## src/rtl/wb_arbiter2.sv

```systemverilog
// -----------------------------------------------------------------------------
// wb_arbiter2 -- two-master Wishbone arbiter with a stall watchdog.
//
// Grants one of two Wishbone masters (m0 = core, m1 = second master) access
// to a single slave-side port, which feeds the address decoder. A tenure is
// locked for as long as the granted master holds CYC. When both masters
// request at once, the master that was not served last wins.
//
// A watchdog counts stalled strobe cycles (STB high with no ACK/ERR/RTY).
// When it reaches TIMEOUT, the access is terminated with ERR toward the
// master and a one-cycle 'timeout' pulse.
//
// Parameters
//   TIMEOUT      number of stall cycles before the watchdog fires (>= 1)
//
// Ports
//   clk          system clock, rising edge
//   rst          asynchronous active-low reset
//   m0_* / m1_*  master ports: CYC, STB, WE, ADR, DAT_O, CTI_O in;
//                ACK, ERR, RTY, DAT_I out
//   s_*          slave port: CYC, STB, WE, ADR, DAT_O, CTI_O out;
//                ACK, ERR, RTY, DAT_I in
//   gnt          registered one-hot grant (bit0 = m0, bit1 = m1), 00 = idle
//   timeout      single-cycle pulse when the watchdog fires
// -----------------------------------------------------------------------------
module wb_arbiter2 #(
    parameter int TIMEOUT = 255
) (
    input  logic        clk,
    input  logic        rst,

    input  logic        m0_CYC,
    input  logic        m0_STB,
    input  logic        m0_WE,
    input  logic [31:0] m0_ADR,
    input  logic [31:0] m0_DAT_O,
    input  logic [2:0]  m0_CTI_O,
    output logic        m0_ACK,
    output logic        m0_ERR,
    output logic        m0_RTY,
    output logic [31:0] m0_DAT_I,

    input  logic        m1_CYC,
    input  logic        m1_STB,
    input  logic        m1_WE,
    input  logic [31:0] m1_ADR,
    input  logic [31:0] m1_DAT_O,
    input  logic [2:0]  m1_CTI_O,
    output logic        m1_ACK,
    output logic        m1_ERR,
    output logic        m1_RTY,
    output logic [31:0] m1_DAT_I,

    output logic        s_CYC,
    output logic        s_STB,
    output logic        s_WE,
    output logic [31:0] s_ADR,
    output logic [31:0] s_DAT_O,
    output logic [2:0]  s_CTI_O,
    input  logic        s_ACK,
    input  logic        s_ERR,
    input  logic        s_RTY,
    input  logic [31:0] s_DAT_I,

    output logic [1:0]  gnt,
    output logic        timeout
);

    localparam int CW = (TIMEOUT < 1) ? 1 : $clog2(TIMEOUT + 1);
    localparam logic [CW-1:0] TIMEOUT_VAL = CW'(TIMEOUT);

    typedef enum logic [1:0] {
        ST_IDLE = 2'd0,
        ST_BUS0 = 2'd1,
        ST_BUS1 = 2'd2
    } state_t;

    state_t          state_q, state_d;
    logic [1:0]      gnt_q, gnt_d;
    logic            last_q, last_d;     // master served last (0 = m0, 1 = m1)
    logic [CW-1:0]   cnt_q, cnt_d;

    logic            mst_cyc;            // CYC of the granted master
    logic            mst_stb;            // STB of the granted master
    logic            s_resp;
    logic            wd_fire;

    // -------------------------------------------------------------------------
    // State register
    // -------------------------------------------------------------------------
    always_ff @(posedge clk or negedge rst) begin
        if (!rst) begin
            state_q <= ST_IDLE;
            gnt_q   <= 2'b00;
            last_q  <= 1'b1;             // m0 wins the first contention
            cnt_q   <= '0;
        end else begin
            state_q <= state_d;
            gnt_q   <= gnt_d;
            last_q  <= last_d;
            cnt_q   <= cnt_d;
        end
    end

    // -------------------------------------------------------------------------
    // Next-state logic
    // -------------------------------------------------------------------------
    always_comb begin
        state_d = state_q;
        last_d  = last_q;
        unique case (state_q)
            ST_IDLE: begin
                if (m0_CYC && m1_CYC) begin
                    state_d = last_q ? ST_BUS0 : ST_BUS1;
                end else if (m0_CYC) begin
                    state_d = ST_BUS0;
                end else if (m1_CYC) begin
                    state_d = ST_BUS1;
                end
            end
            ST_BUS0: begin
                // Tenure is locked: m1 is only looked at once m0 lets go.
                if (!m0_CYC) begin
                    last_d  = 1'b0;
                    state_d = m1_CYC ? ST_BUS1 : ST_IDLE;
                end
            end
            ST_BUS1: begin
                if (!m1_CYC) begin
                    last_d  = 1'b1;
                    state_d = m0_CYC ? ST_BUS0 : ST_IDLE;
                end
            end
            default: state_d = ST_IDLE;
        endcase

        // gnt is registered alongside the state so it is glitch-free.
        unique case (state_d)
            ST_BUS0: gnt_d = 2'b01;
            ST_BUS1: gnt_d = 2'b10;
            default: gnt_d = 2'b00;
        endcase
    end

    // -------------------------------------------------------------------------
    // Watchdog
    // -------------------------------------------------------------------------
    always_comb begin
        mst_cyc = 1'b0;
        mst_stb = 1'b0;
        if (state_q == ST_BUS0) begin
            mst_cyc = m0_CYC;
            mst_stb = m0_STB;
        end else if (state_q == ST_BUS1) begin
            mst_cyc = m1_CYC;
            mst_stb = m1_STB;
        end

        s_resp = s_ACK | s_ERR | s_RTY;

        // A genuine slave response in the expiry cycle wins over the watchdog.
        wd_fire = mst_cyc && mst_stb && !s_resp && (cnt_q == TIMEOUT_VAL);

        if (state_q == ST_IDLE || state_d != state_q || !mst_cyc || !mst_stb
            || s_resp || wd_fire) begin
            cnt_d = '0;
        end else begin
            cnt_d = cnt_q + CW'(1);
        end
    end

    // -------------------------------------------------------------------------
    // Output logic
    // -------------------------------------------------------------------------
    always_comb begin
        s_CYC   = 1'b0;
        s_STB   = 1'b0;
        s_WE    = 1'b0;
        s_ADR   = 32'h0;
        s_DAT_O = 32'h0;
        s_CTI_O = 3'b000;
        m0_ACK  = 1'b0;
        m0_ERR  = 1'b0;
        m0_RTY  = 1'b0;
        m1_ACK  = 1'b0;
        m1_ERR  = 1'b0;
        m1_RTY  = 1'b0;
        unique case (state_q)
            ST_BUS0: begin
                s_CYC   = m0_CYC;
                s_STB   = m0_STB & ~wd_fire;   // withdraw the strobe on expiry
                s_WE    = m0_WE;
                s_ADR   = m0_ADR;
                s_DAT_O = m0_DAT_O;
                s_CTI_O = m0_CTI_O;
                m0_ACK  = s_ACK;
                m0_ERR  = s_ERR | wd_fire;
                m0_RTY  = s_RTY;
            end
            ST_BUS1: begin
                s_CYC   = m1_CYC;
                s_STB   = m1_STB & ~wd_fire;
                s_WE    = m1_WE;
                s_ADR   = m1_ADR;
                s_DAT_O = m1_DAT_O;
                s_CTI_O = m1_CTI_O;
                m1_ACK  = s_ACK;
                m1_ERR  = s_ERR | wd_fire;
                m1_RTY  = s_RTY;
            end
            default: ;
        endcase
    end

    // Read data is broadcast; only the granted master sees a qualifying ACK.
    assign m0_DAT_I = s_DAT_I;
    assign m1_DAT_I = s_DAT_I;
    assign gnt      = gnt_q;
    assign timeout  = wd_fire;

endmodule
```

## config.mk

```make
export PLATFORM = ihp-sg13g2
export DESIGN_NAME = wb_arbiter2
export DESIGN_NICKNAME = d
export VERILOG_FILES = /design/src/rtl/wb_arbiter2.sv
export SDC_FILE = /design/constraint.sdc
export NUM_CORES = 1
export LEC_CHECK = 0
export ABC_AREA = 1
export BUFFER_PORTS_ARGS = -buffer_cell sg13g2_buf_4
export CAP_MARGIN = 20
export CORE_MARGIN = 25
export CORE_UTILIZATION = 34
export CTS_CLUSTER_DIAMETER = 60
export CTS_CLUSTER_SIZE = 6
export DETAILED_ROUTE_END_ITERATION = 10
export GPL_ROUTABILITY_DRIVEN = 0
export PLACE_DENSITY = 0.88
export SKIP_LAST_GASP = 1
export SLEW_MARGIN = 0
export SYNTH_ARGS = -nofsm -noshare
export SYNTH_HDL_FRONTEND = slang
export SYNTH_SLANG_ARGS = --single-unit
```

## constraint.sdc

```tcl
create_clock -name clk -period 3 [get_ports clk]
set_input_delay 0.15 -clock clk [delete_from_list [all_inputs] [get_ports clk]]
set_output_delay 0.15 -clock clk [all_outputs]
set_load 0.02 [all_outputs]
```

==> results of run 1 <==
-- through the flow --
step | std cells | power [mW] | util (%) | instance area [um^2] | hold slack, ns
after floorplan | 363 | 0.739 | - | 3180 | 0.232
after global placement | 528 | 1.29 | 66.0 | 5990 | 0.280
after detailed placement | 528 | 1.31 | 66.0 | 5990 | 0.289
after global routing | 532 | 1.45 | 66.5 | 6030 | 0.162
final | 532 | 1.37 | 66.5 | 6030 | 0.168
after CTS | 532 | 1.38 | 66.5 | 6030 | 0.161
-- path summary, 6_finish.rpt --
| path | to | slack (ns) | cells past startpoint |
|---|---|---|---|
| worst max-delay path | s_DAT_O[24] | 1.31 | 9 |
| worst min-delay path | cnt_q[0] | 0.17 | 1 |
| worst max register to register | cnt_q[1] | 1.71 | 8 |
| worst min register to register | cnt_q[0] | 0.30 | 1 |
| max in group asynchronous | last_q | 2.55 | 2 |
| min in group clk | last_q | 0.17 | 2 |
-- cell type report --
class | count | area share (%)
Sequential cell | 11 | 8.93
Clock inverter | 1 | 0.0902
Inverter | 84 | 7.70
Multi-Input combinational cell | 187 | 26.2
Timing Repair Buffer | 246 | 56.4
Clock buffer | 3 | 0.722
-- cell families after synthesis --
family,after synthesis,synth area share [%]
XOR/XNOR,3,1.37
AND/OR/NAND/NOR,106,25.8
flip-flops,11,16.9
buffers and inverters,165,33.4
AO/OA/AOI/OAI,78,22.5
-- layout by cell type, fill, tap and decap left out, drive strengths merged, types with 2 or more instances in the layout --
cell      n
nor2b     2
nand3     3
o21ai    72
inv      85
xnor2     3
nand2    76
a21oi     5
dfrbpq   11
nor2     18
buf     249
nor3      5
-- worst register-to-register path, stage delays in order, from the launching register on --
cell,delay (ns)
dfrbpq_1,0.26
nand2_2,0.15
buf_1,0.15
nor2_1,0.09
a21oi_1,0.06
a21oi_2,0.10
nand2_2,0.08
or2_1,0.18
nor2_1,0.08
-- power by group through the flow --
stage	Sequential, mW	Clock (mW)	Combinational (mW)
after floorplan	0.237	0	0.503
after global placement	0.232	0	1.05
after detailed placement	0.234	0	1.07
after CTS	0.232	0.0721	1.07
after global routing	0.233	0.0784	1.14
final	0.233	0.0712	1.07
-- registers in the layout, summed over array words and instances (netlist names) --
name / flops
cnt_q: 8
gnt: 2
last_q: 1
-- routing by layer --
layer | global-route usage (%) | up-vias | share of wire, %
Metal1 | - | 1366 | -
Metal2 | 22.0 | 1155 | 48
Metal3 | 16.6 | 72 | 49
Metal4 | 0.511 | 0 | 2.6
Metal5 | 0 | - | 0
==> results_dict.tcl, run 1 <==
set metrics [dict create \
    synth_nets 540 \
    p_int_mw 0.747 \
    cts_num_sinks 11 \
    drc_errors 0 \
    maxSlewViolCount 0 \
    route.metal3.wl_mm 7.87 \
    crit_start "gnt[0]" \
    grt.total_usage_pct 9.60 \
    seq_power_share_pct 16.9 \
    vias_per_cell 4.87 \
    htreeDepth 1 \
    relSlewSlack_pct 91.3 \
    tightest_slew_ns 0.219 \
    grt_pass1_vias 2673 \
    antennaDiodeCount 0 \
    drv_fanout 0 \
    rsz0062_at_grt "false" \
    fin_skew_ns 0.00149 \
    crit_path_max_incr_delay_ns 0.23 \
    multi_input_area_um2 1580 \
    switching_power_mw 0.625 \
    clkTransAtPathRegs_ns 0.04 \
    first_pass_iters 4 \
    fin_crit_ns 1.69 \
    p_comb_share_pct 77.9 \
    pre_cts_ws_ns 1.49 \
    syn_area_um2 3180 \
    ys.flop_type "dfrbpq_1" \
    ios 320 \
    ys_seq_area_share_pct 16.9 \
    path_class "reg -> out" \
    cts_tree "built" \
    wl_mm 15.9 \
    syn_avg_cell_area_um2 8.76 \
    grt_max_degree 9 \
    seq_area_um2 539 \
    r2r_start "gnt[1]" \
    rows 25 \
    path_max_fanout 8 \
    cp_common_cell "buf_1" \
    synth_common_cells "inv_1 (82), buf_1 (78), nand2_1 (73)" \
    leakagePower_nw 259 \
    tns_ns 0 \
    arrival_ns 1.54 \
    fillers 458 \
    setup_violations 0 \
    core_area_um2 9070 \
    area_growth_syn_to_layout_pct 89.7 \
    slowest_stage "dfrbpq_1" \
    cts_setup_buffers 0 \
    grt_antenna_before_repair 0 \
    dp_hpwl_mm 14.7 \
    wl_per_cell_um 30.0 \
    finalHoldViolations 0 \
    crit_chain "inv_4 -> nor2_2 -> buf_1 -> buf_1 -> buf_1 -> buf_1 -> nand2_1 -> o21ai_1 -> buf_4" \
    power_density_nw_per_um2 227 \
    worst_setup_path_start_kind "flip-flop" \
    taps 0 \
    clockRootBuffer "buf_4" \
    metal2Wirelength_mm 7.66 \
    synth_top_area_share_pct 20.5 \
    route.metal4.wl_um 419 \
    yosysUniqueCellTypes 22 \
    cts_max_path_buffers 2 \
    finalNetCount 710 \
    endpoint_kind "output pin" \
    worst_slack_ns 1.31 \
    dieWidth_um 147 \
    ant_nets 0 \
    critPathTopFamily "buffers and inverters" \
    first_iter_violations 195 \
    die-area_um2 21500 \
    synth_area_leaders "o21ai_1 (21%), buf_1 (18%), dfrbpq_1 (17%), nand2_1 (17%), inv_1 (14%)" \
    hp-class "in -> async" \
    status "finished clean" \
    clkPwrFrac_pct 5.2 \
    drv_cap 0 \
    post-synth-top-count-cell "inv_1" \
    numCtsBuffers 3 \
    ir_worst_vdd_mv 3.28 \
    synth_top_area_cell "o21ai_1" \
    dieHeight_um 147 \
    switching_share_pct 45.6 \
    ctsHoldBuffers 0 \
    initial_core_util_pct 35.1 \
    grt-ovfl-total 0 \
    portBuffers 223 \
    synthCells 363 \
    finalCritPeriodShare_pct 56.4 \
    crit_buf_inv 6 \
    vias 2593 \
    post_cts_resized 0 \
    required_ns 2.85 \
    grt_pass1_wl_mm 21.9 \
    layout-drive-gt1-share_pct 44.2 \
    clk_latency_ns 0.17 \
    ys_seq_elements 11 \
    fmax_mhz 591 \
    yosysWarnings 1 \
]
Power figures use the tool's default switching activity.
==> inputs of run 2 (changes only) <==
Settings changed: ABC_AREA 1 to 0, CORE_UTILIZATION 34 to 30, PLACE_DENSITY 0.88 to 0.83.
Clock period 3 ns to 1.8 ns, I/O delays scaled along.
==> run 2 against run 1 <==
  * Wire length shrank 5.6%
  * Critical endpoint is now s_ADR[17]
  * Largest power group unchanged
  * Non-clock buffer count is 3 higher
  * Cell count down 13%
  * Clock power grew 62%
  * Synthesized cell count is 20% lower
  * Highest routed layer unchanged
==> results_dict.tcl, run 2 <==
set metrics [dict create \
    grtUsagemetal2_pct 22.1 \
    seq_power_share_pct 21.4 \
    grt-ovfl-total 0 \
    fin_crit_ns 1.48 \
    required_ns 1.71 \
    first_pass_iters 4 \
    yosysWarnings 1 \
    grt_pass1_vias 2418 \
    ctsHoldBuffers 0 \
    taps 0 \
    status "finished clean" \
    p_int_mw 1.05 \
    final_common_cell "buf_4" \
    ys_seq_area_share_pct 18.9 \
    path_max_fanout 8 \
    wl_mm 15.1 \
    grt.total_usage_pct 8.99 \
    vias 2380 \
    switching_power_mw 0.700 \
    synth_top_area_share_pct 27.1 \
    syn_avg_cell_area_um2 9.82 \
    finalNetCount 641 \
    clk_latency_ns 0.17 \
    dpl_cell_area_um2 5670 \
    area_growth_syn_to_layout_pct 101 \
    ir_worst_vdd_mv 3.03 \
    synth_common_cells "buf_1 (78), inv_1 (74), a22oi_1 (71)" \
    clkTransAtPathRegs_ns 0.04 \
    relSlewSlack_pct 90.5 \
    path_class "reg -> out" \
    endpoint_kind "output pin" \
    metal3_usage_pct 14.5 \
    dp_hpwl_mm 14.1 \
    dieHeight_um 147 \
    ant_nets 0 \
    ys.flop_type "dfrbpq_1" \
    grt_antenna_before_repair 0 \
    fmax_mhz 675 \
    use_metal4_pct 0.191 \
    setup_violations 0 \
    stdcell_area_um2 5720 \
    clkPwrFrac_pct 6.5 \
    first_iter_violations 89 \
    synth_nets 467 \
    rsz0062_at_grt "false" \
    cts_max_path_buffers 2 \
    dieWidth_um 147 \
    drc_errors 0 \
    yosysUniqueCellTypes 24 \
    clockRootBuffer "buf_4" \
    arrival_ns 1.39 \
    final_cell_mix "buf_4 (226), inv_1 (75), a22oi_1 (71), buf_1 (25), dfrbpq_1 (11)" \
    numCtsBuffers 3 \
    busiest_layer "Metal2" \
    die-area_um2 21700 \
    synthCells 290 \
    rows 25 \
    p_comb_share_pct 72.1 \
    cts_setup_buffers 0 \
    total_power_mw 1.75 \
    grt_max_degree 9 \
    fillers 492 \
    tns_ns 0 \
    finalCritPeriodShare_pct 82.3 \
    ios 320 \
    leakagePower_nw 278 \
    cts_tree "built" \
    worst_setup_path_start_kind "flip-flop" \
    ys_seq_elements 11 \
    portBuffers 223 \
    drv_fanout 0 \
    cts_num_sinks 11 \
    core_area_um2 9160 \
    synth_area_leaders "a22oi_1 (27%), buf_1 (20%), dfrbpq_1 (19%), inv_1 (14%), and2_1 (2.2%)" \
    vias_per_cell 5.14 \
    largest_reg_flops 8 \
    wl_per_cell_um 32.5 \
    top_register "cnt_q" \
    finalHoldViolations 0 \
    grt_pass1_wl_mm 20.8 \
    post_cts_resized 0 \
    htreeDepth 1 \
    synth_top_area_cell "a22oi_1" \
    fin_skew_ns 0.00105 \
    layout-drive-gt1-share_pct 49.5 \
    antennaDiodeCount 0 \
    rrSetupSlack_ns 0.67 \
    syn_area_um2 2850 \
    drv_cap 0 \
    post-synth-top-count-cell "buf_1" \
    switching_share_pct 39.9 \
    tightest_slew_ns 0.239 \
    hp-class "in -> reg" \
    initial_core_util_pct 31.1 \
    maxSlewViolCount 0 \
    power_density_nw_per_um2 307 \
]
==> run 2: worst max-delay path, stage by stage (launching register included) <==
cell	delay, ns
dfrbpq_1	0.26
nor2b_2	0.21
buf_1	0.16
buf_1	0.14
buf_1	0.20
a22oi_1	0.10
inv_1	0.05
buf_4	0.10
==> run 2: final timing paths <==
| kind | from | cells past startpoint | endpoint |
|---|---|---|---|
| worst max-delay path | gnt[1] | 7 | s_ADR[17] |
| worst min-delay path | m0_CYC | 2 | gnt[0] |
| worst max register to register | gnt[0] | 4 | cnt_q[4] |
| worst min register to register | last_q | 2 | last_q |
| max in group asynchronous | rst | 2 | cnt_q[3] |
| min in group asynchronous | rst | 1 | cnt_q[5] |
==> run 2: logic make-up (layout without fill, tap and decap cells) <==
group           after synthesis  in the layout  share of synthesized area (%)
buf+inv                     154            327                           35.4
compound gates               81             81                           30.4
simple gates                 38             38                           12.2
flops                        11             11                           18.9
xor+xnor                      6              6                           3.06
==> run 2: layout make-up <==
class / count / area [um^2] / area share (%)
repair buffers: 249 / 3430 / 59.9
multi-input cells: 125 / 1300 / 22.7
flip-flops and latches: 11 / 539 / 9.42
inverters: 74 / 403 / 7.04
clock buffers: 3 / 43.5 / 0.761
clock inverters: 1 / 5.44 / 0.0952
==> run 2: per-layer routing <==
metal,routed length [um],vias up
Metal5,0,-
Metal4,179,0
Metal3,7000,51
Metal2,7880,1086
Metal1,-,1243
==> run 2: per-stage QoR <==
step                hold WS (ns)  setup WS, ns  utilization, %  instances
finish                    0.0907         0.319            62.4        463
CTS                       0.0891         0.345            62.4        463
global route              0.0912         0.211            62.4        463
detailed placement         0.180         0.534            61.9        459
global placement           0.180         0.590            61.9        459
floorplan                  0.177         0.747               -        290
==> run 2: power by group through the flow <==
stage	logic, mW	clock network, mW	registers, mW
after floorplan	0.620	0	0.381
after CTS	1.27	0.116	0.375
after global placement	1.25	0	0.377
after detailed placement	1.27	0	0.379
after global routing	1.35	0.127	0.377
final	1.26	0.115	0.375
==> inputs of run 3 (changes only) <==
Settings changed: ABC_AREA 0 to 1, CORE_UTILIZATION 30 to 29, PLACE_DENSITY 0.83 to 0.79.
Clock period 1.8 ns to 1.22 ns, I/O delays scaled along.
==> run 3 against run 2 <==
  * Sequential power grew 52%
  * Register-to-register slack got worse by 0.59 ns
  * Power increased by 99%
  * Cell area grew 9.6%
  * Critical endpoint is now m0_ERR
  * Wire length increased by 6.4%
  * Cell count rose by 19%
  * Sequential share of layout area down 0.71 points
  * Via count is 12% higher
  * Sequential cell count did not move
==> results_dict.tcl, run 3 (synthesis results as in run 1) <==
set metrics [dict create \
    portBuffers 223 \
    largest_reg_flops 8 \
    ir_worst_vdd_mv 21.0 \
    dieHeight_um 155 \
    finalHoldViolations 0 \
    clkTransAtPathRegs_ns 0.04 \
    post-place-cells 530 \
    path_class "reg -> out" \
    drv_cap 0 \
    hp-class "in -> reg" \
    arrival_ns 1.15 \
    dp_hpwl_mm 14.6 \
    rsz0062_at_grt "true" \
    route.metal4.wl_um 409 \
    relSlewSlack_pct 90.9 \
    pre_cts_ws_ns 0.0442 \
    vias_per_cell 4.87 \
    wl_per_cell_um 29.2 \
    grt_pass1_vias 2689 \
    grt_antenna_before_repair 0 \
    crit_path_max_incr_delay_ns 0.17 \
    antennaDiodeCount 0 \
    final_cell_mix "buf_4 (229), inv_1 (82), nand2_1 (73), o21ai_1 (72), buf_1 (21)" \
    finalCritPeriodShare_pct 99.0 \
    clockRootBuffer "buf_4" \
    fin_skew_ns 0.000497 \
    core_area_um2 10600 \
    rows 27 \
    crit_chain "inv_1 -> nor3_2 -> nand3_1 -> nor3_2 -> nand3_1 -> buf_4 -> a21oi_2 -> buf_8" \
    first_pass_iters 4 \
    fin_crit_ns 1.21 \
    grt_max_degree 9 \
    numCtsBuffers 3 \
    drc_errors 0 \
    finalNetCount 727 \
    die-area_um2 23900 \
    power_density_nw_per_um2 557 \
    initial_core_util_pct 29.9 \
    clk_latency_ns 0.17 \
    cts_max_path_buffers 2 \
    stdcell_count 549 \
    crit_start "cnt_q[2]" \
    drv_fanout 0 \
    grt-ovfl-total 0 \
    rr_worst_depth 10 \
    hp-start "m0_CYC" \
    taps 0 \
    endpoint_kind "output pin" \
    fillers 623 \
    r2r_start "cnt_q[2]" \
    layout-drive-gt1-share_pct 48.1 \
    final_common_cell "buf_4" \
    worst_slack_ns 0.0123 \
    dieWidth_um 155 \
    ant_nets 0 \
    leakagePower_nw 335 \
    top_register "cnt_q" \
    critPathTopFamily "simple AND/OR/NAND/NOR gates" \
    holdPathStages 2 \
    crit_cells 8 \
    setup_violations 0 \
    first_iter_violations 108 \
    crit_buf_inv 3 \
    grt_pass1_wl_mm 22.1 \
    vias 2674 \
    cts_tree "built" \
    htreeDepth 1 \
    wl_mm 16.0 \
    status "finished clean" \
    metal2Wirelength_mm 8.00 \
    route.metal3.wl_mm 7.61 \
    cts_num_sinks 11 \
    worst_setup_path_start_kind "flip-flop" \
    fmax_mhz 828 \
    area_growth_syn_to_layout_pct 97.0 \
    ios 320 \
    tightest_slew_ns 0.228 \
    grt.total_usage_pct 8.64 \
    maxSlewViolCount 0 \
    ctsHoldBuffers 0 \
    required_ns 1.16 \
    path_max_fanout 3 \
    slowest_stage "dfrbpq_1" \
]
## run 3: what timing repair did
item / in CTS / in global routing
setup endpoints to repair: 57 / 65
pin swaps: 5 / 7
setup buffers: 8 / 7
resized for setup: 19 / 15
## run 3: worst paths after layout
path | endpoint | slack (ns)
worst min-delay path | last_q | 0.07
worst max register to register | cnt_q[3] | 0.08
min in group asynchronous | gnt[0] | 0.08
worst max-delay path | m0_ERR | 0.01
worst min register to register | cnt_q[5] | 0.31
max in group asynchronous | cnt_q[0] | 0.85
## run 3: per-stage QoR
stage	utilization (%)	setup TNS, ns	hold WS, ns	area (um^2)	total power, mW
3_3_place_gp	56.4	0	0.122	6000	3.17
2_1_floorplan	-	0	0.143	3180	1.82
4_1_cts	58.1	-0.0341	0.0672	6170	3.44
3_5_place_dp	56.4	0	0.122	6000	3.21
6_report	59.0	0	0.0712	6270	3.49
5_1_grt	59.0	-0.655	0.0671	6270	3.69
## run 3: routing by layer
metal / share of wire [%] / global-route usage (%) / vias up
Metal1: - / - / 1398
Metal2: 50 / 20.7 / 1206
Metal3: 48 / 14.4 / 70
Metal4: 2.6 / 0.191 / 0
Metal5: 0 / 0 / -
## run 3: report_power, final
group | internal, mW | total [mW] | switching, mW
Sequential | 0.545 | 0.571 | 0.0253
Clock | 0.0928 | 0.170 | 0.0769
Combinational | 1.31 | 2.75 | 1.44
Total | 1.94 | 3.49 | 1.54
## run 3: final cells by class
class	count	area, um^2	share of cell area [%]
clock buffers	3	43.5	0.695
flip-flops and latches	11	546	8.71
repair buffers	263	3610	57.6
inverters	84	466	7.44
clock inverters	1	5.44	0.0869
multi-input cells	187	1600	25.5
